<file path="config.mk">
export PLATFORM = ihp-sg13g2
export DESIGN_NAME = mux_rr_nx1_reg
export DESIGN_NICKNAME = d
export VERILOG_FILES = /design/src/rtl/mux_rr_nx1_reg.sv
export SDC_FILE = /design/constraint.sdc
export NUM_CORES = 1
export LEC_CHECK = 0
export ABC_AREA = 1
export BUFFER_PORTS_ARGS = -buffer_cell sg13g2_buf_2
export CORE_AREA = 22 22 362 365
export CTS_CLUSTER_DIAMETER = 40
export DETAILED_ROUTE_END_ITERATION = 10
export DIE_AREA = 0 0 384 387
export GPL_ROUTABILITY_DRIVEN = 0
export SETUP_SLACK_MARGIN = 0.05
export SLEW_MARGIN = 0
export SYNTH_ARGS = -nofsm -noshare
export SYNTH_HDL_FRONTEND = slang
export SYNTH_SLANG_ARGS = --single-unit
</file>
<file path="constraint.sdc">
create_clock -name clk -period 6.2 [get_ports clk]
set_clock_uncertainty 0.05 [all_clocks]
set_input_delay 0.62 -clock clk [delete_from_list [all_inputs] [get_ports clk]]
set_output_delay 0.62 -clock clk [all_outputs]
set_load 0.02 [all_outputs]
</file>
<file path="src/rtl/mux_rr_nx1_reg.sv">
// ----------------------------------------------------------------------------
// mux_rr_nx1_reg
//
// Parametrised NUM_CH-input, WIDTH-bit selector with a registered output
// stage and per-channel valid/ready handshakes. It has two grant modes:
//   mode = 0 : direct select, where channel `sel` is granted when it is valid.
//   mode = 1 : round-robin, which scans from ptr_q upward and wraps to 0.
// The output register reloads whenever it is empty or being drained
// (ld = !out_valid || out_ready). This gives one word per cycle under
// continuous out_ready.
//
// Ports
//   clk        rising-edge clock
//   rst        asynchronous, active-high reset (released synchronously)
//   mode       0 = direct select, 1 = round-robin
//   sel        channel index used in direct mode
//   in_data    flattened inputs; channel i is in_data[i*WIDTH +: WIDTH]
//   in_valid   per-channel valid
//   in_ready   per-channel ready, at most one bit set, zero during reset
//   out_data   registered data of the granted channel
//   out_ch     index of the channel that produced out_data
//   out_valid  output register holds a word
//   out_ready  sink accepts out_data this cycle
//   sel_err    combinational: mode = 0 and sel >= NUM_CH
// ----------------------------------------------------------------------------
module mux_rr_nx1_reg #(
   parameter int WIDTH  = 32,
   parameter int NUM_CH = 32,
   parameter int SEL_W  = 5
) (
   input  logic                    clk,
   input  logic                    rst,
   input  logic                    mode,
   input  logic [SEL_W-1:0]        sel,
   input  logic [NUM_CH*WIDTH-1:0] in_data,
   input  logic [NUM_CH-1:0]       in_valid,
   output logic [NUM_CH-1:0]       in_ready,
   output logic [WIDTH-1:0]        out_data,
   output logic [SEL_W-1:0]        out_ch,
   output logic                    out_valid,
   input  logic                    out_ready,
   output logic                    sel_err
);

   // NUM_CH may equal 2**SEL_W, so the compare needs one extra bit.
   localparam logic [SEL_W:0]   NUM_CH_W = (SEL_W+1)'(NUM_CH);
   localparam logic [SEL_W-1:0] LAST_CH  = SEL_W'(NUM_CH - 1);

   logic [WIDTH-1:0] out_data_q,  out_data_d;
   logic [SEL_W-1:0] out_ch_q,    out_ch_d;
   logic             out_valid_q, out_valid_d;
   logic [SEL_W-1:0] ptr_q,       ptr_d;

   logic             ld;
   logic             sel_in_range;
   logic             dir_vld;
   logic             hi_vld, lo_vld, rr_vld;
   logic [SEL_W-1:0] hi_idx, lo_idx, rr_idx;
   logic             grant_vld;
   logic [SEL_W-1:0] grant_idx;
   logic [WIDTH-1:0] grant_data;

   assign ld           = !out_valid_q || out_ready;
   assign sel_in_range = {1'b0, sel} < NUM_CH_W;
   assign sel_err      = !mode && !sel_in_range;

   // Direct mode: look up the valid bit of the selected channel. An
   // out-of-range sel matches no channel and therefore never grants.
   // NOTE: every always_comb output gets a default before any branch; a path
   // that leaves a signal unassigned would infer a latch.
   always_comb begin
      dir_vld = 1'b0;
      for (int i = 0; i < NUM_CH; i++) begin
         if (sel == SEL_W'(i)) dir_vld = in_valid[i];
      end
   end

   // Round-robin: split the ring at ptr_q. The lowest valid index at or above
   // ptr_q wins (hi). If there is none, the lowest valid index below ptr_q
   // wins (lo). The loop runs downward so that the last match is the lowest.
   always_comb begin
      hi_vld = 1'b0;
      hi_idx = '0;
      lo_vld = 1'b0;
      lo_idx = '0;
      for (int i = NUM_CH - 1; i >= 0; i--) begin
         if (in_valid[i]) begin
            if (SEL_W'(i) >= ptr_q) begin
               hi_vld = 1'b1;
               hi_idx = SEL_W'(i);
            end else begin
               lo_vld = 1'b1;
               lo_idx = SEL_W'(i);
            end
         end
      end
   end

   assign rr_vld    = hi_vld || lo_vld;
   assign rr_idx    = hi_vld ? hi_idx : lo_idx;
   assign grant_vld = mode ? rr_vld : (sel_in_range && dir_vld);
   assign grant_idx = mode ? rr_idx : sel;

   // One-hot ready and data mux for the granted channel. Ready is also gated
   // by rst so that no source believes it was consumed while in reset.
   always_comb begin
      in_ready   = '0;
      grant_data = '0;
      for (int i = 0; i < NUM_CH; i++) begin
         if (grant_idx == SEL_W'(i)) begin
            in_ready[i] = !rst && grant_vld && ld;
            grant_data  = in_data[i*WIDTH +: WIDTH];
         end
      end
   end

   // Next-state logic. With ld=1 a grant always transfers, because a grant
   // implies in_valid[g] and in_ready[g] = ld.
   always_comb begin
      out_data_d  = out_data_q;
      out_ch_d    = out_ch_q;
      out_valid_d = out_valid_q;
      ptr_d       = ptr_q;
      if (ld) begin
         if (grant_vld) begin
            out_data_d  = grant_data;
            out_ch_d    = grant_idx;
            out_valid_d = 1'b1;
            if (mode) ptr_d = (grant_idx == LAST_CH) ? '0 : grant_idx + SEL_W'(1);
         end else begin
            out_valid_d = 1'b0;
         end
      end
   end

   // NOTE: the data and channel registers are reset along with the valid bit,
   // because the sink is allowed to observe out_data and out_ch while
   // out_valid is low.
   always_ff @(posedge clk or posedge rst) begin
      if (rst) begin
         out_data_q  <= '0;
         out_ch_q    <= '0;
         out_valid_q <= 1'b0;
         ptr_q       <= '0;
      end else begin
         // NOTE: non-blocking assignments; each flop samples its _d value at
         // the same edge regardless of statement order.
         out_data_q  <= out_data_d;
         out_ch_q    <= out_ch_d;
         out_valid_q <= out_valid_d;
         ptr_q       <= ptr_d;
      end
   end

   assign out_data  = out_data_q;
   assign out_ch    = out_ch_q;
   assign out_valid = out_valid_q;

endmodule

</file>
# ---- Word level (Yosys, flattened, before mapping)
# Cells that the tools add are included.
dict set report totals {
  ff_bits 43
  output_inout_bits 71
  word_cells 459
}
dict set report classes {
  n_addsub 1
  n_lt_le_gt_ge 31
  eq_ne 62
  mux 351
  n_reduce_logical 10
}
# cell n
set op_table {}
lappend op_table {{$mux 32} 32}
lappend op_table {{$mux 5} 128}
lappend op_table {{$mux 1} 191}
lappend op_table {{$eq 5x5->1 const B} 32}
lappend op_table {{$eq 5x4->1 const B} 16}
lappend op_table {{$ge 5x5->1 const A} 15}
lappend op_table {{$eq 5x3->1 const B} 8}
lappend op_table {{$ge 4x5->1 const A} 8}
lappend op_table {{$eq 5x2->1 const B} 4}
lappend op_table {{$ge 3x5->1 const A} 4}
lappend op_table {{$eq 5x1->1 const B} 2}
lappend op_table {{$ge 1x5->1 const A} 2}
lappend op_table {{$ge 2x5->1 const A} 2}
lappend op_table {{$logic_not 5->1} 2}
lappend op_table {{$add 5x1->5 const B} 1}
lappend op_table {{$reduce_and 3->1} 1}
lappend op_table {{$logic_and 1x1->1} 2}
lappend op_table {{$logic_not 1->1} 2}
lappend op_table {{$logic_or 1x1->1} 2}
lappend op_table {{$reduce_and 2->1} 1}

# ---- Depth between registers and ports, before layout
# Gate-level depths: netlist of run 1.
dict set report depth {
  ltp_word 98
  mapped_depth 53
  ltp_nobuf 46
}

# ---- Worst setup path after synthesis of run 1
# OpenSTA, ideal clock, no wires.
dict set report synth_timing {
  kind {input to output}
  startpoint {input port in_valid[27]}
  endpoint {output port in_ready[29]}
  t_arrival_ns 2.750
  path_slack_ns 2.780
  cell_stages 41
  path_buffers 6
  path_cell_list {buf_2 nor2_1 inv_1 o21ai_1 nand3_1 nand2_1 nand2_2 nand2_2 nand2_2 nand2_2 nand2_2 nand2_2 nand2_2 nand2_2 nand2_2 nand2_2 nand2_2 nand2_2 [... 5 more ...] nand2_2 nand2_2 nand2_2 nand2_2 nand2_2 nand2_2 nand2_1 a21oi_2 nand2_2 buf_8 nand3_1 buf_4 nor2b_2 buf_8 nand2_2 buf_8 buf_16 nor2_1}
}
dict set report synth_via {
  elab_chain_cells 60
  word_cells_on_any_way 233
  cone_classes {eq/ne (1); mux (229); reduce/logical (3)}
}
# element line
set synth_rtl {}
lappend synth_rtl {{start, declared} 36} ;# input logic [NUM_CH-1:0] in_valid,
lappend synth_rtl {{parallel branches: the longest is 59 deep, another holds $mux 5} --}
lappend synth_rtl {{$mux 1 (*)} 110} ;# if (grant_idx == SEL_W'(i)) begin
lappend synth_rtl {{end, declared} 37} ;# output logic [NUM_CH-1:0] in_ready,
# Mark *: on every way between the ends.

# ---- Final worst setup path of run 1
dict set report layout_timing {
  startpoint {input port in_valid[27]}
  endpoint {output port in_ready[23]}
}
# The elaborated chain is that of the path after synthesis.

==> reports/metrics.csv, run 1 <==
metric;value;unit
share of post-route cells with drive strength above 1;30.9;%
RSZ-0062 raised after global routing;false;
P_leak;4.92;µW
FF-to-FF path depth;30;
max-slew violations;0;
Main synth FF type;dfrbpq_1;
antenna violations before repair;15;
crit path from;in_valid[27];
drt via density;6.26;
number of max-cap violations;0;
Yosys reg bits;43;
VDD IR max;0.00571;V
CTS resizes;0;
top-count cell post-synth;nand2_1;
placed cells;4348;
CTS clock-pin slew for the worst setup and hold paths;0.02;ns
# clock sinks;43;
status;completed;
Tap Cells;0;
Synth area leader;nand2_1;
Setup TNS;0;ns
Worst-Skew Late Latency;0.19;ns
CP max FO;8;
starting density of the core;25.3;%
largest net degree at the start of global routing;9;
Syn-to-layout area delta;30.2;%
syn_area_per_cell;9.13;µm²
die footprint;149000;µm²
CTS Root Cell;buf_16;
Cell Area, Synth;29300;µm²
fin cells;4363;
Hold Slack;0.242;ns
Critical Path RT;5.53;ns
Routed Antenna Nets;0;
max-fanout violation count;0;
pwr/cell area;101;nW/µm²
first-pass GRT wire length;273000;µm
number of CTS-inserted buffers;9;
Area after DPL;37700;µm²
final period utilization;77.4;%
number of global-route vias before repair;25500;
FF-to-FF setup slack;1.48;ns
Layout Nets;5424;
Hold Fails Final Rpt;0;
fill count;8589;
worst-margin pin slew;1.05;ns
CTS tree;built;
Yosys cell types;37;
Core Box Area;116000;µm²
Worst Setup Start Kind;input pin;
Critical Path End Type;output port;
post-DP HPWL;198000;µm
WHS Path Cells;2;
top-area cell type share of the netlist area;15.3;%
Hold Crit Class;reg -> reg;
Buffers on Ports;1134;
Hold Startpoint;out_ch[4];
gr usage total;18.3;%
DRT iter0 DRCs;2998;
# DRC;0;
I/O pin count;1136;
post-CTS setup buffers;0;
largest cells by area after synthesis;nand2_1 15%, nor3_1 13%, nor2_1 12%;
Synth Instances;3208;
H-tree levels;3;
post-synthesis sequential area ratio;7.19;%
Final Cell Area;38100;µm²
hold_buf cts;0;
Final Critical Period;4.80;ns
row count;90;
most common library cells after synthesis;617 x nand2_1, 482 x nor2_1, 445 x inv_1, 406 x nor3_1, 340 x nor2b_1;
floorplan die width;384;µm
DR WL/cell;50.3;µm
Critical R2R Capture;out_data[26];
Slew headroom;58.0;%
WHS Endpoint;out_ch[4];
total grt overflow;0;
WP data arrival;4.13;ns
final wirelength;219000;µm
syn_nets;4273;
WS Path Type;in -> out;
Die Ht;387;µm
routed vias;27300;
drt first pass iters;7;
Reg-to-Reg Start;ptr_q[2];
fmax;208;MHz
Final Setup Violations;0;
Clock Path Buffers;2;
Ys Warns;1;
## worst max-delay path by stage
| stage | endpoint | slack (ns) | cells after the start |
|---|---|---|---|
| 2_1_floorplan | in_ready[29] | 2.78 | 41 |
| 3_3_place_gp | in_ready[7] | 1.47 | 23 |
| 3_5_place_dp | in_ready[7] | 1.45 | 23 |
| 4_1_cts | in_ready[7] | 1.42 | 39 |
| 5_1_grt | in_ready[10] | 1.03 | 43 |
| 6_report | in_ready[23] | 1.40 | 24 |
## metrics by stage
step                      util (%)  total power [µW]  setup WS (ns)
after floorplan                  -              2370           2.78
after global placement        32.6              3450           1.47
after detailed placement      32.6              3460           1.45
after CTS                     33.0              3790           1.42
after global routing          33.0              4070           1.03
final                         33.0              3870           1.40
## report_power, final
| group | total [µW] | switching [µW] | internal (µW) |
|---|---|---|---|
| clock | 329 | 112 | 213 |
| sequential | 627 | 65.4 | 562 |
| combinational | 2910 | 1970 | 937 |
## flip-flops by register name, indices dropped and copies added (netlist names)
signal / flops
out_data: 32
out_ch: 5
ptr_q: 5
out_valid: 1
## layout make-up
| type | count | area, µm² | share of cell area [%] |
|---|---|---|---|
| Clock buffer | 9 | 408 | 1.07 |
| Clock inverter | 5 | 27.2 | 0.0713 |
| Antenna cell | 1 | 5.44 | 0.0143 |
| Inverter | 458 | 2550 | 6.67 |
| Multi-Input combinational cell | 2467 | 21000 | 54.9 |
| Sequential cell | 43 | 2110 | 5.52 |
| Timing Repair Buffer | 1379 | 12100 | 31.7 |
| Tie cell | 1 | 7.26 | 0.0190 |
## per-layer routing
layer	track usage [%]	vias up	routed length (µm)	share of wire (%)
Metal1	-	12100	-	-
Metal2	39.9	13000	93500	43
Metal4	2.48	189	19600	8.9
Metal5	0.520	-	3100	1.4
Metal3	31.4	1936	103000	47
## placed cells by master, fill, tap and decap left out, types with 5 or more instances in the layout
cell type	count
a21oi_1	44
a21oi_2	6
and2_1	11
buf_1	236
buf_16	9
buf_2	1142
dfrbpq_1	43
inv_1	450
inv_2	7
inv_4	5
nand2_1	617
nand2_2	90
nand2b_1	37
nand3_1	263
nand4_1	18
nor2_1	482
nor2_2	25
nor2b_1	340
nor2b_2	56
nor3_1	406
nor4_1	6
o21ai_1	48
## critical path: stages
cell and delay [ns]:
buf_2 0.09, nor2_1 0.06, inv_1 0.05, nor2_1 0.06, nand4_1 0.15, nand3_1 0.08, nand3_1 0.12, nand2b_1 0.12
nor2b_1 0.09, o21ai_1 0.09, nand3_1 0.10, nand2_1 0.06, a21oi_1 0.07, o21ai_1 0.10, nand3_1 0.09, a21oi_1 0.11
nor2_1 0.06, a21oi_2 0.20, nand3_1 0.38, nor2b_2 0.41, nand2_1 0.44, buf_1 0.27, nor2_1 0.14, buf_2 0.17
## kinds of logic (layout without fill, tap and decap cells)
family	Yosys count	after routing	share of synthesized area, %
AO/OA/AOI/OAI	103	103	3.34
XOR/XNOR	1	1	0.0495
buffers and inverters	697	1851	21.3
flip-flops	43	43	7.19
multiplexers	1	1	0.0619
other	1	2	0.0248
AND/OR/NAND/NOR	2362	2362	68.1
Note: power is estimated with default switching activity, not from simulation.
==> inputs of run 2 (changes only) <==
- CORE_AREA: 22 22 362 365 -> 22 22 366 369
- DIE_AREA: 0 0 384 387 -> 0 0 388 391
- clock period: 6.2 -> 4.78 ns (I/O delays scaled with it)
==> reports/metrics.csv, run 2 (synthesis gave the netlist of run 1 again) <==
metric;value;unit;change
status;completed;;
largest net degree at the start of global routing;9;;unchanged
Setup TNS;0;ns;unchanged
# clock sinks;43;;unchanged
CTS clock-pin slew for the worst setup and hold paths;0.03;ns;about the same
number of max-cap violations;0;;unchanged
hold_buf cts;0;;unchanged
worst-margin pin slew;0.667;ns;-0.385 ns
Final Setup Violations;0;;unchanged
first-pass GRT wire length;275000;µm;+0.80%
Hold Crit Class;reg -> reg;;
drt first pass iters;5;;-2
Slew headroom;73.4;%;+15 points
fin cells;4412;;+1.1%
gr usage total;18.1;%;-0.27 points
final wirelength;221000;µm;+0.71%
FF-to-FF path depth;25;;-17%
I/O pin count;1136;;unchanged
post-DP HPWL;199000;µm;+0.63%
Final Critical Period;4.53;ns;
routed vias;27200;;-0.42%
share of post-route cells with drive strength above 1;31.3;%;+0.43 points
Syn-to-layout area delta;31.8;%;
WHS Path Cells;2;;unchanged
Layout Nets;5473;;+0.90%
# DRC;0;;unchanged
Worst-Skew Late Latency;0.17;ns;-0.02 ns
fmax;221;MHz;
Worst Setup Start Kind;flip-flop;;
fill count;8843;;+3.0%
Critical Path RT;4.79;ns;-0.74 ns
CP max FO;8;;unchanged
Die Ht;391;µm;+1.0%
RSZ-0062 raised after global routing;false;;
CTS Root Cell;buf_16;;
Routed Antenna Nets;0;;unchanged
max FFs per register;32;;unchanged
DR WL/cell;50.1;µm;-0.40%
routed wl Metal4;22400;µm;+14%
floorplan die width;388;µm;+1.0%
placed cells;4389;;+0.94%
DR WL Metal3;104000;µm;+1.4%
FF-to-FF setup slack;0.25;ns;-1.23 ns
Reg-to-Reg Start;ptr_q[2];;
VDD IR max;0.00438;V;-23%
max-fanout violation count;0;;unchanged
final period utilization;94.7;%;
number of global-route vias before repair;26000;;+1.8%
P_leak;5.04;µW;+2.4%
DRT Metal2 WL;91800;µm;-1.9%
WP data arrival;4.54;ns;+0.41 ns
Core Box Area;118000;µm²;+2.3%
most common cell after layout, fill and taps aside;buf_2;;
DRT iter0 DRCs;2906;;-3.1%
Buffers on Ports;1134;;unchanged
antenna violations before repair;11;;-4
Hold Startpoint;out_ch[4];;
total grt overflow;0;;unchanged
Hold Fails Final Rpt;0;;unchanged
Critical R2R Capture;out_data[30];;
WHS Endpoint;out_ch[4];;
number of CTS-inserted buffers;9;;unchanged
Clock Path Buffers;2;;unchanged
Tap Cells;0;;unchanged
max-slew violations;0;;unchanged
pwr/cell area;131;nW/µm²;+29%
Critical Path End Type;flip-flop;;
Highest Signal Layer;Metal5;;
H-tree levels;3;;unchanged
WS Path Type;reg -> reg;;
CTS tree;built;;
row count;91;;+1.1%
die footprint;152000;µm²;+2.1%
drt via density;6.16;;-1.5%
starting density of the core;24.8;%;-0.56 points
commonest cells after routing, fill and taps aside;1169 x buf_2, 617 x nand2_1, 481 x nor2_1;;
-- run 2: through the flow --
stage | power [µW] | instance area [µm²] | hold slack [ns] | worst slack (ns) | utilization [%]
global placement | 4490 | 38100 | 0.230 | 0.391 | 32.2
floorplan | 3070 | 29300 | 0.270 | 1.64 | -
finish | 5040 | 38600 | 0.241 | 0.253 | 32.7
detailed placement | 4510 | 38100 | 0.233 | 0.332 | 32.2
global route | 5310 | 38600 | 0.253 | 0.0525 | 32.7
CTS | 4940 | 38500 | 0.239 | 0.326 | 32.6
-- run 2: critical path, stage by stage (launching register included) --
cell and delay (ns):
dfrbpq_1 0.34, inv_8 0.05, nor3_2 0.13, inv_2 0.07, o21ai_1 0.24, nand4_1 0.16
nand4_1 0.09, and2_1 0.13, nand4_1 0.14, a21oi_1 0.11, o21ai_1 0.08, a21oi_1 0.09
nand2b_1 0.08, nand4_1 0.12, a22oi_1 0.26, and2_2 0.27, nand3_1 0.52, nor2_1 0.64
buf_2 0.35, nand2_1 0.12, nand2_1 0.10, nor2_1 0.06, nand2_1 0.03, nor2b_1 0.05
nor2b_1 0.08, nor2b_2 0.05
-- run 2: how the worst max path moves through the flow --
| stage | depth (start not counted) | slack (ns) | to | from |
|---|---|---|---|---|
| global placement | 46 | 0.39 | out_data[30] | in_valid[28] |
| finish | 25 | 0.25 | out_data[30] | ptr_q[2] |
| detailed placement | 46 | 0.33 | out_data[30] | in_valid[28] |
| CTS | 21 | 0.33 | in_ready[30] | ptr_q[3] |
| global route | 25 | 0.05 | out_data[30] | ptr_q[2] |
| floorplan | 41 | 1.64 | in_ready[29] | in_valid[27] |
-- run 2: routing by layer --
layer	track usage [%]	up-vias
Metal1	-	12300
Metal5	0.383	-
Metal4	2.61	127
Metal3	31.1	1928
Metal2	38.9	12900
-- run 2: cell type report --
| cell class | instances | area (µm²) | share of cell area (%) |
|---|---|---|---|
| inverters | 458 | 2550 | 6.59 |
| tie cells | 1 | 7.26 | 0.0188 |
| diodes | 1 | 5.44 | 0.0141 |
| repair buffers | 1428 | 12500 | 32.5 |
| multi-input cells | 2467 | 21000 | 54.3 |
| flip-flops and latches | 43 | 2110 | 5.46 |
| clock inverters | 5 | 27.2 | 0.0705 |
| clock buffers | 9 | 408 | 1.06 |
-- run 2: power breakdown --
| part | internal [µW] | switching [µW] | total [µW] |
|---|---|---|---|
| clock | 277 | 148 | 429 |
| sequential | 728 | 83.9 | 812 |
| combinational | 1250 | 2550 | 3800 |
-- run 2: repair_timing --
item	4_1_cts	5_1_grt
gates resized for setup	0	1
setup buffers	0	8
endpoints found under the setup margin	0	6
hold endpoints to repair	0	0
==> inputs of run 3 (changes only) <==
- CELL_PAD_IN_SITES_DETAIL_PLACEMENT: unset -> 0
- CELL_PAD_IN_SITES_GLOBAL_PLACEMENT: unset -> 1
- CORE_AREA: 22 22 366 369 -> 22 22 370 373
- DIE_AREA: 0 0 388 391 -> 0 0 392 395
- PLACE_DENSITY_LB_ADDON: unset -> 0.1
==> reports/metrics.csv, run 3 (synthesis gave the netlist of run 1 again) <==
metric;value;unit;change
status;completed;;
worst path bufs/invs;4;;+1
Buffers on Ports;1134;;unchanged
fmax;230;MHz;+4.0%
floorplan die width;392;µm;+1.0%
Critical Path RT;4.25;ns;-0.54 ns
FF-to-FF path depth;27;;+8.0%
Critical Path End Type;output port;;
WS Path Type;reg -> out;;
I/O pin count;1136;;unchanged
starting density of the core;24.2;%;-0.54 points
CP max FO;8;;unchanged
row count;92;;+1.1%
Psw;2800;µW;+0.72%
CP top delay family;simple AND/OR/NAND/NOR gates;;
FF-to-FF setup slack;0.52;ns;+0.27 ns
pwr/cell area;131;nW/µm²;+0.28%
DRT Metal2 WL;103000;µm;+12%
Slew headroom;67.1;%;-6.3 points
Final Cell Area;38700;µm²;+0.22%
largest net degree at the start of global routing;9;;unchanged
drt via density;5.92;;-4.0%
H-tree levels;3;;unchanged
die footprint;155000;µm²;+2.1%
Routed Antenna Nets;0;;unchanged
RSZ-0062 raised after global routing;false;;
antenna violations before repair;5;;-6
Hold Fails Final Rpt;0;;unchanged
routed wl Metal4;9160;µm;-59%
first-pass GRT wire length;277000;µm;+0.47%
number of max-cap violations;0;;unchanged
Critical R2R Capture;out_data[30];;
Tap Cells;0;;unchanged
max-slew violations;0;;unchanged
Net Sw Frac;55.3;%;+0.12 points
clock group share of total power;8.4;%;about the same
Final Setup Violations;0;;unchanged
Clock Path Buffers;2;;unchanged
placed cells;4389;;unchanged
# clock sinks;43;;unchanged
post-DP HPWL;199000;µm;+0.13%
Syn-to-layout area delta;32.0;%;
CP max-delay cell;nand3_1;;
WHS Endpoint;out_ch[1];;
drt first pass iters;5;;unchanged
Int Pwr;2260;µW;+0.22%
Core Box Area;121000;µm²;+2.2%
DRT iter0 DRCs;2254;;-22%
number of global-route vias before repair;25900;;-0.22%
# DRC;0;;unchanged
Area after DPL;38200;µm²;+0.18%
WHS Path Cells;2;;unchanged
gr usage total;17.8;%;-0.28 points
Worst-Skew Late Latency;0.17;ns;about the same
DR WL Metal3;109000;µm;+3.9%
total grt overflow;0;;unchanged
share of post-route cells with drive strength above 1;31.3;%;+0.047 points
Hold Startpoint;out_ch[1];;
Worst Setup Start Kind;flip-flop;;
WP data arrival;3.82;ns;-0.72 ns
Die Ht;395;µm;+1.0%
Hold Crit Class;reg -> reg;;
most common cell after layout, fill and taps aside;buf_2;;
CTS tree;built;;
most used cell, CP;nand2_2;;
CTS clock-pin slew for the worst setup and hold paths;0.02;ns;about the same
CTS Root Cell;buf_16;;
Final Critical Period;4.35;ns;-0.176 ns
max-fanout violation count;0;;unchanged
Layout Nets;5476;;+0.055%
Setup TNS;0;ns;unchanged
final period utilization;91.0;%;-3.7 points
fill count;9342;;+5.6%
WP depth;40;;+60%
Reg-to-Reg Start;ptr_q[2];;
VDD IR max;0.00792;V;+81%
fin cells;4414;;+0.045%
max FFs per register;32;;unchanged
combinational fraction of design power;75.4;%;about the same
DR WL/cell;50.2;µm;+0.38%
hold_buf cts;0;;unchanged
commonest cells after routing, fill and taps aside;1167 x buf_2, 617 x nand2_1, 481 x nor2_1;;
diode count;0;;-1
number of CTS-inserted buffers;9;;unchanged
CP max stage delay;0.40;ns;-0.24 ns
worst-margin pin slew;0.826;ns;+0.159 ns
final wirelength;222000;µm;+0.43%
routed vias;26100;;-3.9%
P_leak;5.14;µW;+2.0%
share of power burned in registers;16.2;%;about the same
[run 3: worst min-delay path: stages (launching register included)]
cell and delay (ns):
dfrbpq_1 0.18, nand2_1 0.04, o21ai_1 0.04
[run 3: worst max-delay path by stage]
stage                             from           end  slack [ns]
after floorplan           in_valid[27]  in_ready[29]        1.64
after global placement        ptr_q[2]  in_ready[29]        0.49
after detailed placement      ptr_q[2]  in_ready[29]        0.49
after CTS                     ptr_q[2]  in_ready[29]        0.25
after global routing          ptr_q[2]  in_ready[14]        0.09
final                         ptr_q[2]  in_ready[27]        0.43
[run 3: power by group through the flow]
stage	Sequential (µW)	Combinational [µW]	Clock [µW]
after global routing	836	4100	437
after CTS	820	3760	424
after global placement	816	3760	0
final	821	3820	426
after detailed placement	820	3750	0
after floorplan	866	2200	0
[run 3: area by class of cell]
type                       instances  area [µm²]  area share (%)
clock buffer                       9         408            1.06
clock inverter                     5        27.2          0.0703
inverter                         458        2550            6.58
multi-input combinational       2467       21000            54.2
sequential                        43        2110            5.44
tie                                1        7.26          0.0188
timing repair buffer            1431       12600            32.7
[run 3: what timing repair did]
action | in CTS | in global routing
setup endpoints to repair | 0 | 7
setup buffers | 0 | 11
hold endpoints to repair | 0 | 0
gates resized for setup | 0 | 1
[run 3: routing by layer]
metal   share of wire [%]  global-route usage (%)
Metal2                 47                    39.7
Metal3                 49                    31.7
Metal4                4.1                   0.274
Metal5               0.38                   0.147
[run 3: stage by stage]
stage / power [µW] / hold WS, ns / setup WS [ns] / utilization [%]
finish: 5070 / 0.241 / 0.429 / 32.0
global route: 5380 / 0.260 / 0.0938 / 32.0
CTS: 5000 / 0.251 / 0.250 / 31.9
detailed placement: 4570 / 0.242 / 0.486 / 31.6
global placement: 4580 / 0.235 / 0.495 / 31.6
floorplan: 3070 / 0.270 / 1.64 / -
